--- src/rtl/restoring_divider_8_bit_pkg.sv ---
// Shared encodings and constants for the 8-bit restoring divider.
// Imported by the divider top and its trial subtractor.
package restoring_divider_8_bit_pkg;

  localparam int DIV_WIDTH = 8;
  localparam logic [DIV_WIDTH-1:0] DBZ_QUOTIENT = 8'hFF;

  typedef enum logic [1:0] {
    ST_IDLE = 2'd0,
    ST_RUN  = 2'd1,
    ST_DONE = 2'd2
  } state_e;

endpackage

--- src/rtl/r_c_8_bit_subtractor.sv ---
// Ripple-borrow 8-bit subtractor: d = x - y - z, b is the borrow out of the MSB.
// The divider uses b as its restore select.
module r_c_8_bit_subtractor
  import restoring_divider_8_bit_pkg::*;
(
  input  logic [DIV_WIDTH-1:0] x,
  input  logic [DIV_WIDTH-1:0] y,
  input  logic                 z,
  output logic [DIV_WIDTH-1:0] d,
  output logic                 b
);

  logic [DIV_WIDTH:0] borrowChain;

  // Each stage borrows when y plus the incoming borrow exceeds x.
  always_comb begin
    borrowChain    = '0;
    d              = '0;
    borrowChain[0] = z;
    for (int i = 0; i < DIV_WIDTH; i++) begin
      d[i]             = x[i] ^ y[i] ^ borrowChain[i];
      borrowChain[i+1] = (~x[i] & y[i]) | (~(x[i] ^ y[i]) & borrowChain[i]);
    end
    b = borrowChain[DIV_WIDTH];
  end

endmodule

--- src/rtl/restoring_divider_8_bit.sv ---
// Sequential unsigned restoring divider producing one quotient bit per clock,
// with a start/busy/done handshake and divide-by-zero reporting.
module restoring_divider_8_bit
  import restoring_divider_8_bit_pkg::*;
#(
  parameter int WIDTH = DIV_WIDTH
) (
  input  logic             clk,
  input  logic             rst,
  input  logic             start,
  input  logic [WIDTH-1:0] dividend,
  input  logic [WIDTH-1:0] divisor,
  output logic             busy,
  output logic             done,
  output logic [WIDTH-1:0] quotient,
  output logic [WIDTH-1:0] remainder,
  output logic             div_by_zero
);

  state_e           state_q;
  logic [2:0]       count_q;
  logic [WIDTH-1:0] rem_q;
  logic [WIDTH-1:0] q_q;
  logic [WIDTH-1:0] divisor_q;
  logic             busy_q;
  logic             done_q;
  logic [WIDTH-1:0] quotient_q;
  logic [WIDTH-1:0] remainder_q;
  logic             dbz_q;

  logic [WIDTH-1:0] trialValue;
  logic [WIDTH-1:0] trialDiff;
  logic             trialBorrow;
  logic [WIDTH-1:0] rem_d;
  logic [WIDTH-1:0] q_d;

  // The partial remainder stays below 2^i before step i, so the shifted value
  // always fits in WIDTH bits and the borrow alone decides the quotient bit.
  assign trialValue = {rem_q[WIDTH-2:0], q_q[WIDTH-1]};

  r_c_8_bit_subtractor trialSub (
    .x (trialValue),
    .y (divisor_q),
    .z (1'b0),
    .d (trialDiff),
    .b (trialBorrow)
  );

  always_comb begin
    rem_d = trialBorrow ? trialValue : trialDiff;
    q_d   = {q_q[WIDTH-2:0], ~trialBorrow};
  end

  // Start is only honoured in IDLE or DONE, which lets back-to-back requests
  // chain without a dead cycle; published results move only on completion.
  always_ff @(posedge clk) begin
    if (rst) begin
      state_q     <= ST_IDLE;
      count_q     <= '0;
      rem_q       <= '0;
      q_q         <= '0;
      divisor_q   <= '0;
      busy_q      <= 1'b0;
      done_q      <= 1'b0;
      quotient_q  <= '0;
      remainder_q <= '0;
      dbz_q       <= 1'b0;
    end else begin
      case (state_q)
        ST_IDLE, ST_DONE: begin
          done_q <= 1'b0;
          if (start) begin
            divisor_q <= divisor;
            rem_q     <= '0;
            q_q       <= dividend;
            count_q   <= '0;
            dbz_q     <= 1'b0;
            if (divisor != '0) begin
              state_q <= ST_RUN;
              busy_q  <= 1'b1;
            end else begin
              state_q     <= ST_DONE;
              done_q      <= 1'b1;
              quotient_q  <= DBZ_QUOTIENT;
              remainder_q <= dividend;
              dbz_q       <= 1'b1;
            end
          end else begin
            state_q <= ST_IDLE;
          end
        end
        ST_RUN: begin
          rem_q   <= rem_d;
          q_q     <= q_d;
          count_q <= count_q + 3'd1;
          if (count_q == 3'd7) begin
            state_q     <= ST_DONE;
            busy_q      <= 1'b0;
            done_q      <= 1'b1;
            quotient_q  <= q_d;
            remainder_q <= rem_d;
          end
        end
        default: state_q <= ST_IDLE;
      endcase
    end
  end

  assign busy        = busy_q;
  assign done        = done_q;
  assign quotient    = quotient_q;
  assign remainder   = remainder_q;
  assign div_by_zero = dbz_q;

endmodule

--- config.mk ---
export PLATFORM = asap7
export DESIGN_NAME = restoring_divider_8_bit
export DESIGN_NICKNAME = d
export VERILOG_FILES = /design/src/rtl/restoring_divider_8_bit_pkg.sv /design/src/rtl/r_c_8_bit_subtractor.sv /design/src/rtl/restoring_divider_8_bit.sv
export SDC_FILE = /design/constraint.sdc
export NUM_CORES = 1
export LEC_CHECK = 0
export ABC_AREA = 1
export BUFFER_PORTS_ARGS = -buffer_cell BUFx2_ASAP7_75t_R
export CORE_MARGIN = 1
export CORE_UTILIZATION = 26
export CORNER = BC
export DETAILED_ROUTE_END_ITERATION = 6
export GPL_ROUTABILITY_DRIVEN = 0
export GPL_TIMING_DRIVEN = 0
export PLACE_DENSITY_LB_ADDON = 0.05
export SETUP_SLACK_MARGIN = 15.0
export SYNTH_ARGS = -nofsm -noshare
export SYNTH_HDL_FRONTEND = slang
export SYNTH_SLANG_ARGS = --single-unit
export TNS_END_PERCENT = 20
--- constraint.sdc ---
# times in ps, capacitances in fF
create_clock -name clk -period 427 [get_ports clk]
set_input_delay 42.7 -clock clk [delete_from_list [all_inputs] [get_ports clk]]
set_output_delay 42.7 -clock clk [all_outputs]
set_load 1 [all_outputs]
# [After elaboration in Yosys (flattened, before gate mapping)]
# Cells that the tools add are included.
[classes] n_eq_ne=7 n_reduce_logical=9 n_mux=27 n_lt_le_gt_ge=0 n_mul=0 n_div=0 n_addsub=1 n_bitwise=53 n_shift=0
[ops] operator="two-way mux 8 bit" n=8
[ops] operator="case mux 8 bit (2 select lines)" n=3
[ops] operator="inverter 1 bit" n=16
[ops] operator="AND 1 bit" n=15
[ops] operator="bitwise XOR 1 bit" n=15
[ops] operator="case mux 7 bit (2 select lines)" n=1
[ops] operator="!= test 2 bit (second input constant)" n=4
[ops] operator="AND reduction 4 bit" n=2
[ops] operator="nonzero test 8 bit" n=1
[ops] operator="two-way mux 7 bit" n=1
[ops] operator="bitwise OR 1 bit" n=7
[ops] operator="two-way mux 1 bit" n=6
[ops] operator="two-way mux 2 bit" n=3
[ops] operator="case mux 3 bit (2 select lines)" n=1
[ops] operator="AND reduction 2 bit" n=3
[ops] operator="case mux 1 bit (2 select lines)" n=2
[ops] operator="case mux 2 bit (2 select lines)" n=1
[ops] operator="adder 3 x 1 -> 3 bit (second input constant)" n=1
[ops] operator="== test 3 bit (second input constant)" n=1
[ops] operator="two-way mux 3 bit" n=1
[ops] operator="== test 2 x 1 -> 1 bit (second input constant)" n=1
[ops] operator="== test 2 bit (second input constant)" n=1
[ops] operator="zero test 2 bit" n=1
[ops] operator="nonzero test 2 bit" n=1
[ops] operator="OR reduction 2 bit" n=1
[totals] memories=0 elab_cells=107 latchBits=0 ramBits=0 output_inout_bits=19 ff_bits=47 rom_bits=0 inputBits=19

# [Longest topological paths before layout]
# Gate-level depths: netlist of the first run.
[depth] word_depth=19 mapped_depth=21 ltp_nobuf=20

# [Cells and area by module]
# A second synthesis of the first run with hierarchy kept.
[hier_totals] cells_unflattened=309 hier_area_um2=39.002
[modules_own_cells] mod="restoring_divider_8_bit" cells_per_inst=285 seq_area_each_um2=13.705 n_inst=1 area_each_um2=36.202
[modules_own_cells] mod="r_c_8_bit_subtractor" cells_per_inst=24 seq_area_each_um2=0.000 n_inst=1 area_each_um2=2.799

# [Least setup slack after synthesis of the first run]
# OpenSTA, ideal clock, no wires.
[synth_timing] path_type="register to register" from="reg q_q[7]" to="reg remainder_q[4] (netlist: remainder[4])" stages_incl_launch_ff=22 period_less_slack_ps=387.8 arrival_time_ps=372.4 slack_ps=39.2 setup_ps=15.4 path_buffers=1 required_ps=411.6 path_cell_list="DFFHQNx1 > INVx1 > NOR2x1 > FAx1 > INVx1 > FAx1 > INVx1 > FAx1 > INVx1 > FAx1 > INVx1 > FAx1 > INVx1 > FAx1 > FAx1 > INVx1 > BUFx2 > AND2x2 > OAI21x1 > NAND2x1 > OAI21x1 > NOR2x2"
[synth_via] elab_chain_cells=19 word_cells_on_any_way=20 cone_classes="3 x mux; 17 x bitwise"
[synth_rtl] element="start: declaration" line_no="restoring_divider_8_bit.sv:23" text="logic [WIDTH-1:0] q_q;"
[synth_rtl] element="start signal: assignment" line_no="restoring_divider_8_bit.sv:75" text="q_q <= dividend;"
[synth_rtl] element="start signal: assignment" line_no="restoring_divider_8_bit.sv:94" text="q_q <= q_d;"
[synth_rtl] element="inverter 1 bit (*)" line_no="r_c_8_bit_subtractor.sv:22" text="borrowChain[i+1] = (~x[i] & y[i]) | (~(x[i] ^ y[i]) & borrowChain[i]);"
[synth_rtl] element="AND 1 bit (*) (2 in series)" line_no="r_c_8_bit_subtractor.sv:22"
[synth_rtl] element="bitwise OR 1 bit (*)" line_no="r_c_8_bit_subtractor.sv:22"
[synth_rtl] element="AND 1 bit (*)" line_no="r_c_8_bit_subtractor.sv:22"
[synth_rtl] element="bitwise OR 1 bit (*)" line_no="r_c_8_bit_subtractor.sv:22"
[synth_rtl] element="AND 1 bit (*)" line_no="r_c_8_bit_subtractor.sv:22"
[synth_rtl] element="bitwise OR 1 bit (*)" line_no="r_c_8_bit_subtractor.sv:22"
[synth_rtl] element="AND 1 bit" line_no="r_c_8_bit_subtractor.sv:22"
[synth_rtl] element="[... 2 more ...]"
[synth_rtl] element="bitwise OR 1 bit" line_no="r_c_8_bit_subtractor.sv:22"
[synth_rtl] element="AND 1 bit" line_no="r_c_8_bit_subtractor.sv:22"
[synth_rtl] element="bitwise OR 1 bit" line_no="r_c_8_bit_subtractor.sv:22"
[synth_rtl] element="AND 1 bit" line_no="r_c_8_bit_subtractor.sv:22"
[synth_rtl] element="bitwise OR 1 bit" line_no="r_c_8_bit_subtractor.sv:22"
[synth_rtl] element="two-way mux 8 bit (*)" line_no="restoring_divider_8_bit.sv:50" text="rem_d = trialBorrow ? trialValue : trialDiff;"
[synth_rtl] element="two-way mux 8 bit (*)" line_no="restoring_divider_8_bit.sv:96" text="if (count_q == 3'd7) begin"
[synth_rtl] element="case mux 8 bit (2 select lines) (*)" line_no="restoring_divider_8_bit.sv:69" text="case (state_q)"
[synth_rtl] element="end signal: assignment" line_no="restoring_divider_8_bit.sv:85" text="remainder_q <= dividend;"
[synth_rtl] element="end signal: assignment" line_no="restoring_divider_8_bit.sv:101" text="remainder_q <= rem_d;"
[synth_rtl] element="end: declaration" line_no="restoring_divider_8_bit.sv:28" text="logic [WIDTH-1:0] remainder_q;"
# Mark *: on every way between the ends. The rest lies on a longest branch, timed or not. The select of a mux whose other input is x is not followed.
# A chain may end at the register's enable or synchronous reset.

# [Final worst setup path of the first run]
# Ends and elaborated chain as after synthesis.

==> key figures, run 1 <==
Status
  – Status: completed

Worst setup path
  – Crit Reg-Reg Startpoint: q_q[7]
  – CP Class: reg -> reg
  – Sequence of cells on the critical path: INVx1 > NOR2x1 > FAx1 > INVx1 > FAx1 > INVx1 > FAx1 > INVx1 > FAx1 > INVx1 > FAx1 > INVx1 > FAx1 > FAx1 > INVx1 > BUFx3 > AND2x2 > OAI21x1 > NAND2x1 > OAI21x1 > NOR2x2
  – Arrival @ worst endpoint: 427 ps
  – Maximum fanout along the worst path: 10
  – Crit path capture type: flip-flop
  – Depth of the most critical reg-to-reg path: 21
  – Crit path required time: 464 ps
  – Type of element launching the critical path: flip-flop
  – Internal reg-to-reg setup slack: 37 ps
  – Cell with the largest stage delay on the worst path: DFFHQNx1
  – Endpoint of the worst register-to-register path: remainder[4]
  – Delay contributed by the slowest stage of the critical path: 48 ps

Timing
  – Hold violation total from the final report: 0
  – Unrepaired setup endpoints after global routing: false
  – Worst slew margin relative to its limit: 0.752
  – Fin. max-slew vios: 0
  – Clock period minus worst slack: 390 ps
  – Worst-Margin Slew: 79.5 ps
  – Maximum achievable frequency: 2.56 GHz
  – Post-route setup TNS: 0 ps
  – Period utilization: 0.913
  – Post-route clock skew: 3.07 ps
  – Worst Setup Slack, final: 37.1 ps
  – Number of setup violations in the final report: 0

Final layout
  – Storage element area: 13.7 um^2
  – Post-Route Utilization: 0.309
  – Diodes inserted: 0
  – Fillcell total: 732
  – Final Cell Area: 44.2 um^2
  – Fraction of layout cells with a size suffix above 1: 0.337
  – Total Nets Final: 360
  – Area added between synthesis and finish: 16.4%
  – Multi-input gate area: 20.7 um^2

Place
  – Placed cell areas: 43.1 um^2
  – Number of port buffers: 36
  – Detailed placer's ending HPWL: 626 um
  – Post-Place Setup Slack: 5.71 ps

Global route
  – All-layer global routing usage: 0.0538
  – First-pass GRT wire length: 1.27 mm
  – Pin count of the biggest net entering global routing: 15
  – Number of global-route vias before repair: 2,421
  – Overflow after GRT: 0

Detailed routing
  – Total number of vias: 2,385
  – Final routed DRC violation total: 0
  – Average detailed-routed wire length per instance: 1.91 um
  – Total detailed-routing wirelength: 807 um
  – Router iterations before antenna repair: 2
  – Average via count per standard cell: 5.64
  – Routed Antenna Nets: 0
  – Number of DRC markers after the initial detailed-route iteration: 19

Worst hold path
  – Number of cells on the worst hold path: 2
  – Hold Startpoint: rst
  – End of the worst hold path: q_q[1]
  – Worst Hold Class: in -> reg

Synthesis
  – Net count after synthesis: 316
  – Register area share after synthesis: 0.361
  – Cell type with the highest aggregate area in the netlist: DFFHQNx1
  – Leading register cell type out of synthesis: DFFHQNx1
  – Number of cells produced by synthesis: 290
  – Cell area after synthesis: 37.9 um^2
  – Top cell type's share of synthesized area: 0.361
  – Post-synth ARST share: 0
  – Count of distinct cell types in the synthesized netlist: 24
  – Most area-consuming cells after synthesis: DFFHQNx1, NAND2x1, OAI21x1
  – Avg Inst Size Synth: 0.131 um^2
  – Total number of yosys warnings: 1
  – Flip-flop and latch count after synthesis: 47

Power and ir drop
  – VDD IR max: 1890 uV
  – Total power divided by cell area: 9580 nW/um^2
  – Static power due to leakage: 0.0257 uW

Clock tree
  – Later-pin clock latency in the skew report: 45 ps
  – H-tree depth reported by CTS: 2
  – Clock transition at path regs: 22 ps
  – Clock net sink count: 47
  – Buffer depth of the longest clock path: 2
  – Clock tree from TritonCTS: done
  – Library cell used as clock root buffer: BUFx4
  – Number of buffers added by the clock tree synthesis step: 5

Floorplan
  – Number of placement rows: 44
  – Core ar.: 143 um^2
  – Die X: 14.1 um
  – Ports: 38
  – Vertical die dimension: 14.1 um
  – Starting density of the core: 0.265
  – Die area: 198 um^2

Run
  – Max-cap violations: 0
==> worst max path at each step <==
stage | endpoint | startpoint
after floorplan | remainder[4] | q_q[7]
after global placement | remainder[4] | q_q[7]
after detailed placement | remainder[4] | q_q[7]
after CTS | remainder[4] | q_q[7]
after global routing | remainder[4] | q_q[7]
final | remainder[4] | q_q[7]
==> layout by cell type (no fill, tap or decap), drive strengths merged <==
cell type	instances
AOI211	1
NOR2	28
AND3	2
AO21	12
AND2	18
NAND2	31
AOI221	7
OAI21	21
NOR3	8
OA21	19
BUF	58
AND4	7
AOI21	15
DFFHQN	47
INV	51
FA	7
OA211	3
==> timing repair <==
action	4_1_cts	5_1_grt
resized for setup	0	1
pin swaps	1	0
hold endpoints to repair	0	0
setup buffers	1	0
endpoints found under the setup margin	5	2
hold buffers	0	0
==> layer usage <==
layer / share of wire / global-route usage / vias up / wire length, um
M1: - / - / 999 / -
M2: 0.43 / 0.120 / 1289 / 347
M3: 0.48 / 0.106 / 68 / 390
M4: 0.053 / 0.0202 / 29 / 43
M5: 0.032 / 0.0169 / 0 / 26
M6: 0 / 0 / 0 / 0
M7: 0 / 0 / - / 0
==> report_power, final <==
group	switching [uW]	leakage (uW)	total [uW]	internal (uW)
Clock	59.9	0.000745	111	50.9
Combinational	68.0	0.0173	120	51.9
Sequential	10.2	0.00764	192	182
==> registers in the layout, summed over array words and instances (netlist names) <==
signal,cells
remainder,8
q_q,8
count_q,3
divisor_q,8
div_by_zero,1
quotient,8
done,1
rem_q,7
busy,1
state_q,2
==> cells by family after synthesis <==
family          share of synthesized area
simple gates                        0.267
compound gates                      0.241
buf+inv                            0.0930
flops                               0.361
fa+ha+maj                          0.0377
==> Yosys cell counts, types with 2 or more instances <==
cell,instances
INVx1,48
DFFHQNx1,47
NAND2x1,30
OAI21x1,21
OA21x2,19
NOR2x1,17
AOI21x1,15
AO21x1,12
NOR2x2,11
AND2x2,9
AND2x4,9
BUFx2,9
NOR3x1,8
AND4x1,7
AOI221x1,7
FAx1,7
BUFx6f,3
OA211x2,3
AND3x1,2
BUFx3,2
==> worst max-delay path, delay by kind of cell, from the launching register on <==
kind | cells | cell delay, ps
AO/OA/AOI/OAI | 2 | 22
adder cells (fa/ha/maj) | 7 | 132
buffers and inverters | 8 | 124
flip-flops | 1 | 48
AND/OR/NAND/NOR | 4 | 51
==> through the flow <==
stage / hold slack [ps] / cells / power, uW
CTS: 9.62 / 423 / 428
global route: 9.10 / 423 / 439
global placement: 41.3 / 414 / 319
floorplan: 39.1 / 290 / 298
finish: 11.7 / 423 / 423
detailed placement: 40.9 / 414 / 319
==> final cells by class <==
class / count / share of cell area
clock buffers: 7 / 0.0195
clock inverters: 1 / 0.00165
well taps: 88 / 0.0581
plain buffers: 14 / 0.0291
repair buffers: 37 / 0.0614
flip-flops and latches: 47 / 0.310
inverters: 50 / 0.0512
multi-input cells: 179 / 0.469
No activity file was read; power rests on OpenSTA's default activity.
==> run 2, diff against run 1 <==
- ABC_AREA: 1 -> not set
==> run 2 against run 1 <==
Net effect: utilization shrank 0.43 points; synthesized cell count shrank 1.4%; first-iteration DRC count grew 100%; power shrank 12%; highest routed layer unchanged; critical path depth shrank 2; synthesized area shrank 1.9%; die area shrank 1.6%; clock power shrank 10%; final cell count shrank 1.4%; routed wire length grew 11%; clock-buffer cell count grew 1; via count grew 7.5%.
==> key figures, run 2 <==
Floorplan
  – Vertical die dimension: 14.0 um
  – Core ar.: 142 um^2
  – Die area: 195 um^2
  – Die X: 14.0 um
  – Ports: 38
  – Number of placement rows: 44
  – Starting density of the core: 0.263

Worst hold path
  – Worst Hold Class: in -> reg
  – Hold Startpoint: rst
  – End of the worst hold path: busy
  – Number of cells on the worst hold path: 2

Global route
  – Pin count of the biggest net entering global routing: 14
  – All-layer global routing usage: 0.0583
  – Overflow after GRT: 0
  – Number of global-route vias before repair: 2,499
  – First-pass GRT wire length: 1.37 mm

Place
  – Post-Place Setup Slack: 37.4 ps
  – Detailed placer's ending HPWL: 685 um
  – Number of port buffers: 35
  – Placed cell areas: 42.3 um^2

Clock tree
  – Buffer depth of the longest clock path: 2
  – Clock net sink count: 47
  – Post-CTS sizing: 0
  – Library cell used as clock root buffer: BUFx4
  – Later-pin clock latency in the skew report: 44 ps
  – H-tree depth reported by CTS: 2
  – Post-CTS Setup Repair Bufs: 0
  – Number of buffers added by the clock tree synthesis step: 5
  – Clock tree from TritonCTS: done
  – Hold buffers post-CTS: 0
  – Clock transition at path regs: 21 ps

Timing
  – Clock period minus worst slack: 382 ps
  – Worst Setup Slack, final: 45.1 ps
  – Post-route setup TNS: 0 ps
  – Number of setup violations in the final report: 0
  – Post-route clock skew: 2.70 ps
  – Unrepaired setup endpoints after global routing: false
  – Period utilization: 0.894
  – Fin. max-slew vios: 0
  – Hold violation total from the final report: 0
  – Worst slew margin relative to its limit: 0.823
  – Maximum achievable frequency: 2.62 GHz
  – Tightest hold margin: 6.79 ps
  – Worst-Margin Slew: 56.7 ps

Final layout
  – Fraction of layout cells with a size suffix above 1: 0.471
  – Final Cell Area: 43.2 um^2
  – Area added between synthesis and finish: 15.9%
  – Total Nets Final: 354
  – Highest-count cells in the layout ignoring fill and taps: BUFx2, INVx1, DFFHQNx1
  – Storage element area: 13.7 um^2
  – Diodes inserted: 0
  – Fillcell total: 693
  – Multi-input gate area: 19.4 um^2
  – Commonest non-fill, non-tap cell in the layout: BUFx2

Synthesis
  – Post-synth top cells: INVx1, DFFHQNx1, OA21x2
  – Flip-flop and latch count after synthesis: 47
  – Most instantiated library cell after synthesis: INVx1
  – Number of cells produced by synthesis: 286
  – Most area-consuming cells after synthesis: DFFHQNx1, OA21x2, OA211x2
  – Register area share after synthesis: 0.368
  – Avg Inst Size Synth: 0.130 um^2
  – Count of distinct cell types in the synthesized netlist: 27
  – Post-synth ARST share: 0
  – Total number of yosys warnings: 1
  – Leading register cell type out of synthesis: DFFHQNx1
  – Cell type with the highest aggregate area in the netlist: DFFHQNx1
  – Top cell type's share of synthesized area: 0.368
  – Net count after synthesis: 312
  – Cell area after synthesis: 37.2 um^2

Run
  – Max-cap violations: 0

Power and ir drop
  – P_int: 260 uW
  – VDD IR max: 2000 uV
  – Design Power: 372 uW
  – Static power due to leakage: 0.0270 uW
  – Relative contribution of sequential cells to total power: 0.488
  – Clock network fraction of total power: 0.268
  – Net Sw Power: 111 uW
  – Total power divided by cell area: 8610 nW/um^2
  – Fraction of power consumed by combinational cells: 0.244
  – Share of total power consumed by net switching: 0.299

Detailed routing
  – Final routed DRC violation total: 0
  – Total detailed-routing wirelength: 892 um
  – Total number of vias: 2,563
  – Routed Antenna Nets: 0
  – Number of DRC markers after the initial detailed-route iteration: 38
  – Average via count per standard cell: 6.15
  – Average detailed-routed wire length per instance: 2.14 um
  – Router iterations before antenna repair: 3

Worst setup path
  – CP Class: reg -> reg
  – Cell with the largest stage delay on the worst path: DFFHQNx1
  – Delay contributed by the slowest stage of the critical path: 46 ps
  – Crit path required time: 464 ps
  – Type of element launching the critical path: flip-flop
  – Sequence of cells on the critical path: INVx1 > AND2x2 > FAx1 > INVx1 > FAx1 > INVx1 > FAx1 > INVx1 > FAx1 > INVx1 > FAx1 > INVx1 > FAx1 > FAx1 > BUFx2 > INVx1 > AND2x2 > OA31x2 > AO31x2
  – Endpoint of the worst register-to-register path: remainder[5]
  – Internal reg-to-reg setup slack: 45 ps
  – Crit path capture type: flip-flop
  – Crit Reg-Reg Startpoint: divisor_q[0]
  – Depth of the most critical reg-to-reg path: 19
  – Arrival @ worst endpoint: 419 ps
  – Maximum fanout along the worst path: 10

Status
  – Status: completed
==> run 2: layer usage <==
metal	GRT usage	vias up	wire [um]
M1	-	1039	-
M2	0.145	1411	435
M3	0.102	93	383
M4	0.0182	20	49
M5	0.0198	0	22
M6	0	0	0
M7	0	-	0
==> run 2: cell families (layout without fill, tap and decap cells) <==
family / Yosys count / after routing / synth area share
buf+inv: 71 / 114 / 0.111
flops: 47 / 47 / 0.368
simple gates: 77 / 77 / 0.190
compound gates: 84 / 84 / 0.292
fa+ha+maj: 7 / 7 / 0.0384
==> run 2: critical path: cells and delay by family, from the launching register on <==
family	cells	cell delay (ps)
buffers and inverters	8	129
adders and majority gates	7	122
DFF	1	46
and+or+nand+nor	2	40
AOI/OAI and AO/OA	2	35
==> run 2: layout make-up <==
cell class | instances | area share
buffer | 22 | 0.0456
inverter | 49 | 0.0503
multi-input combinational | 168 | 0.449
sequential | 47 | 0.318
tap | 88 | 0.0595
clock buffer | 8 | 0.0189
timing repair buffer | 35 | 0.0591
==> run 2: power groups by stage <==
stage          clock, uW  sequential (uW)  combinational [uW]
2_1_floorplan          0              187                76.8
5_1_grt              107              182                96.3
3_5_place_dp           0              188                91.7
3_3_place_gp           0              188                91.9
4_1_cts              102              181                92.0
6_report            99.6              181                90.8
==> run 2: through the flow <==
stage	instances	utilization
after global placement	409	0.299
final	417	0.304
after CTS	417	0.304
after floorplan	286	-
after detailed placement	409	0.299
after global routing	417	0.304
==> run 2: worst max-delay path by stage <==
stage	from	to	slack, ps
floorplan	divisor_q[0]	remainder[1]	65
global placement	divisor_q[0]	remainder[6]	37
detailed placement	divisor_q[0]	remainder[1]	37
CTS	divisor_q[0]	remainder[5]	40
global route	divisor_q[0]	remainder[4]	22
finish	divisor_q[0]	remainder[5]	45
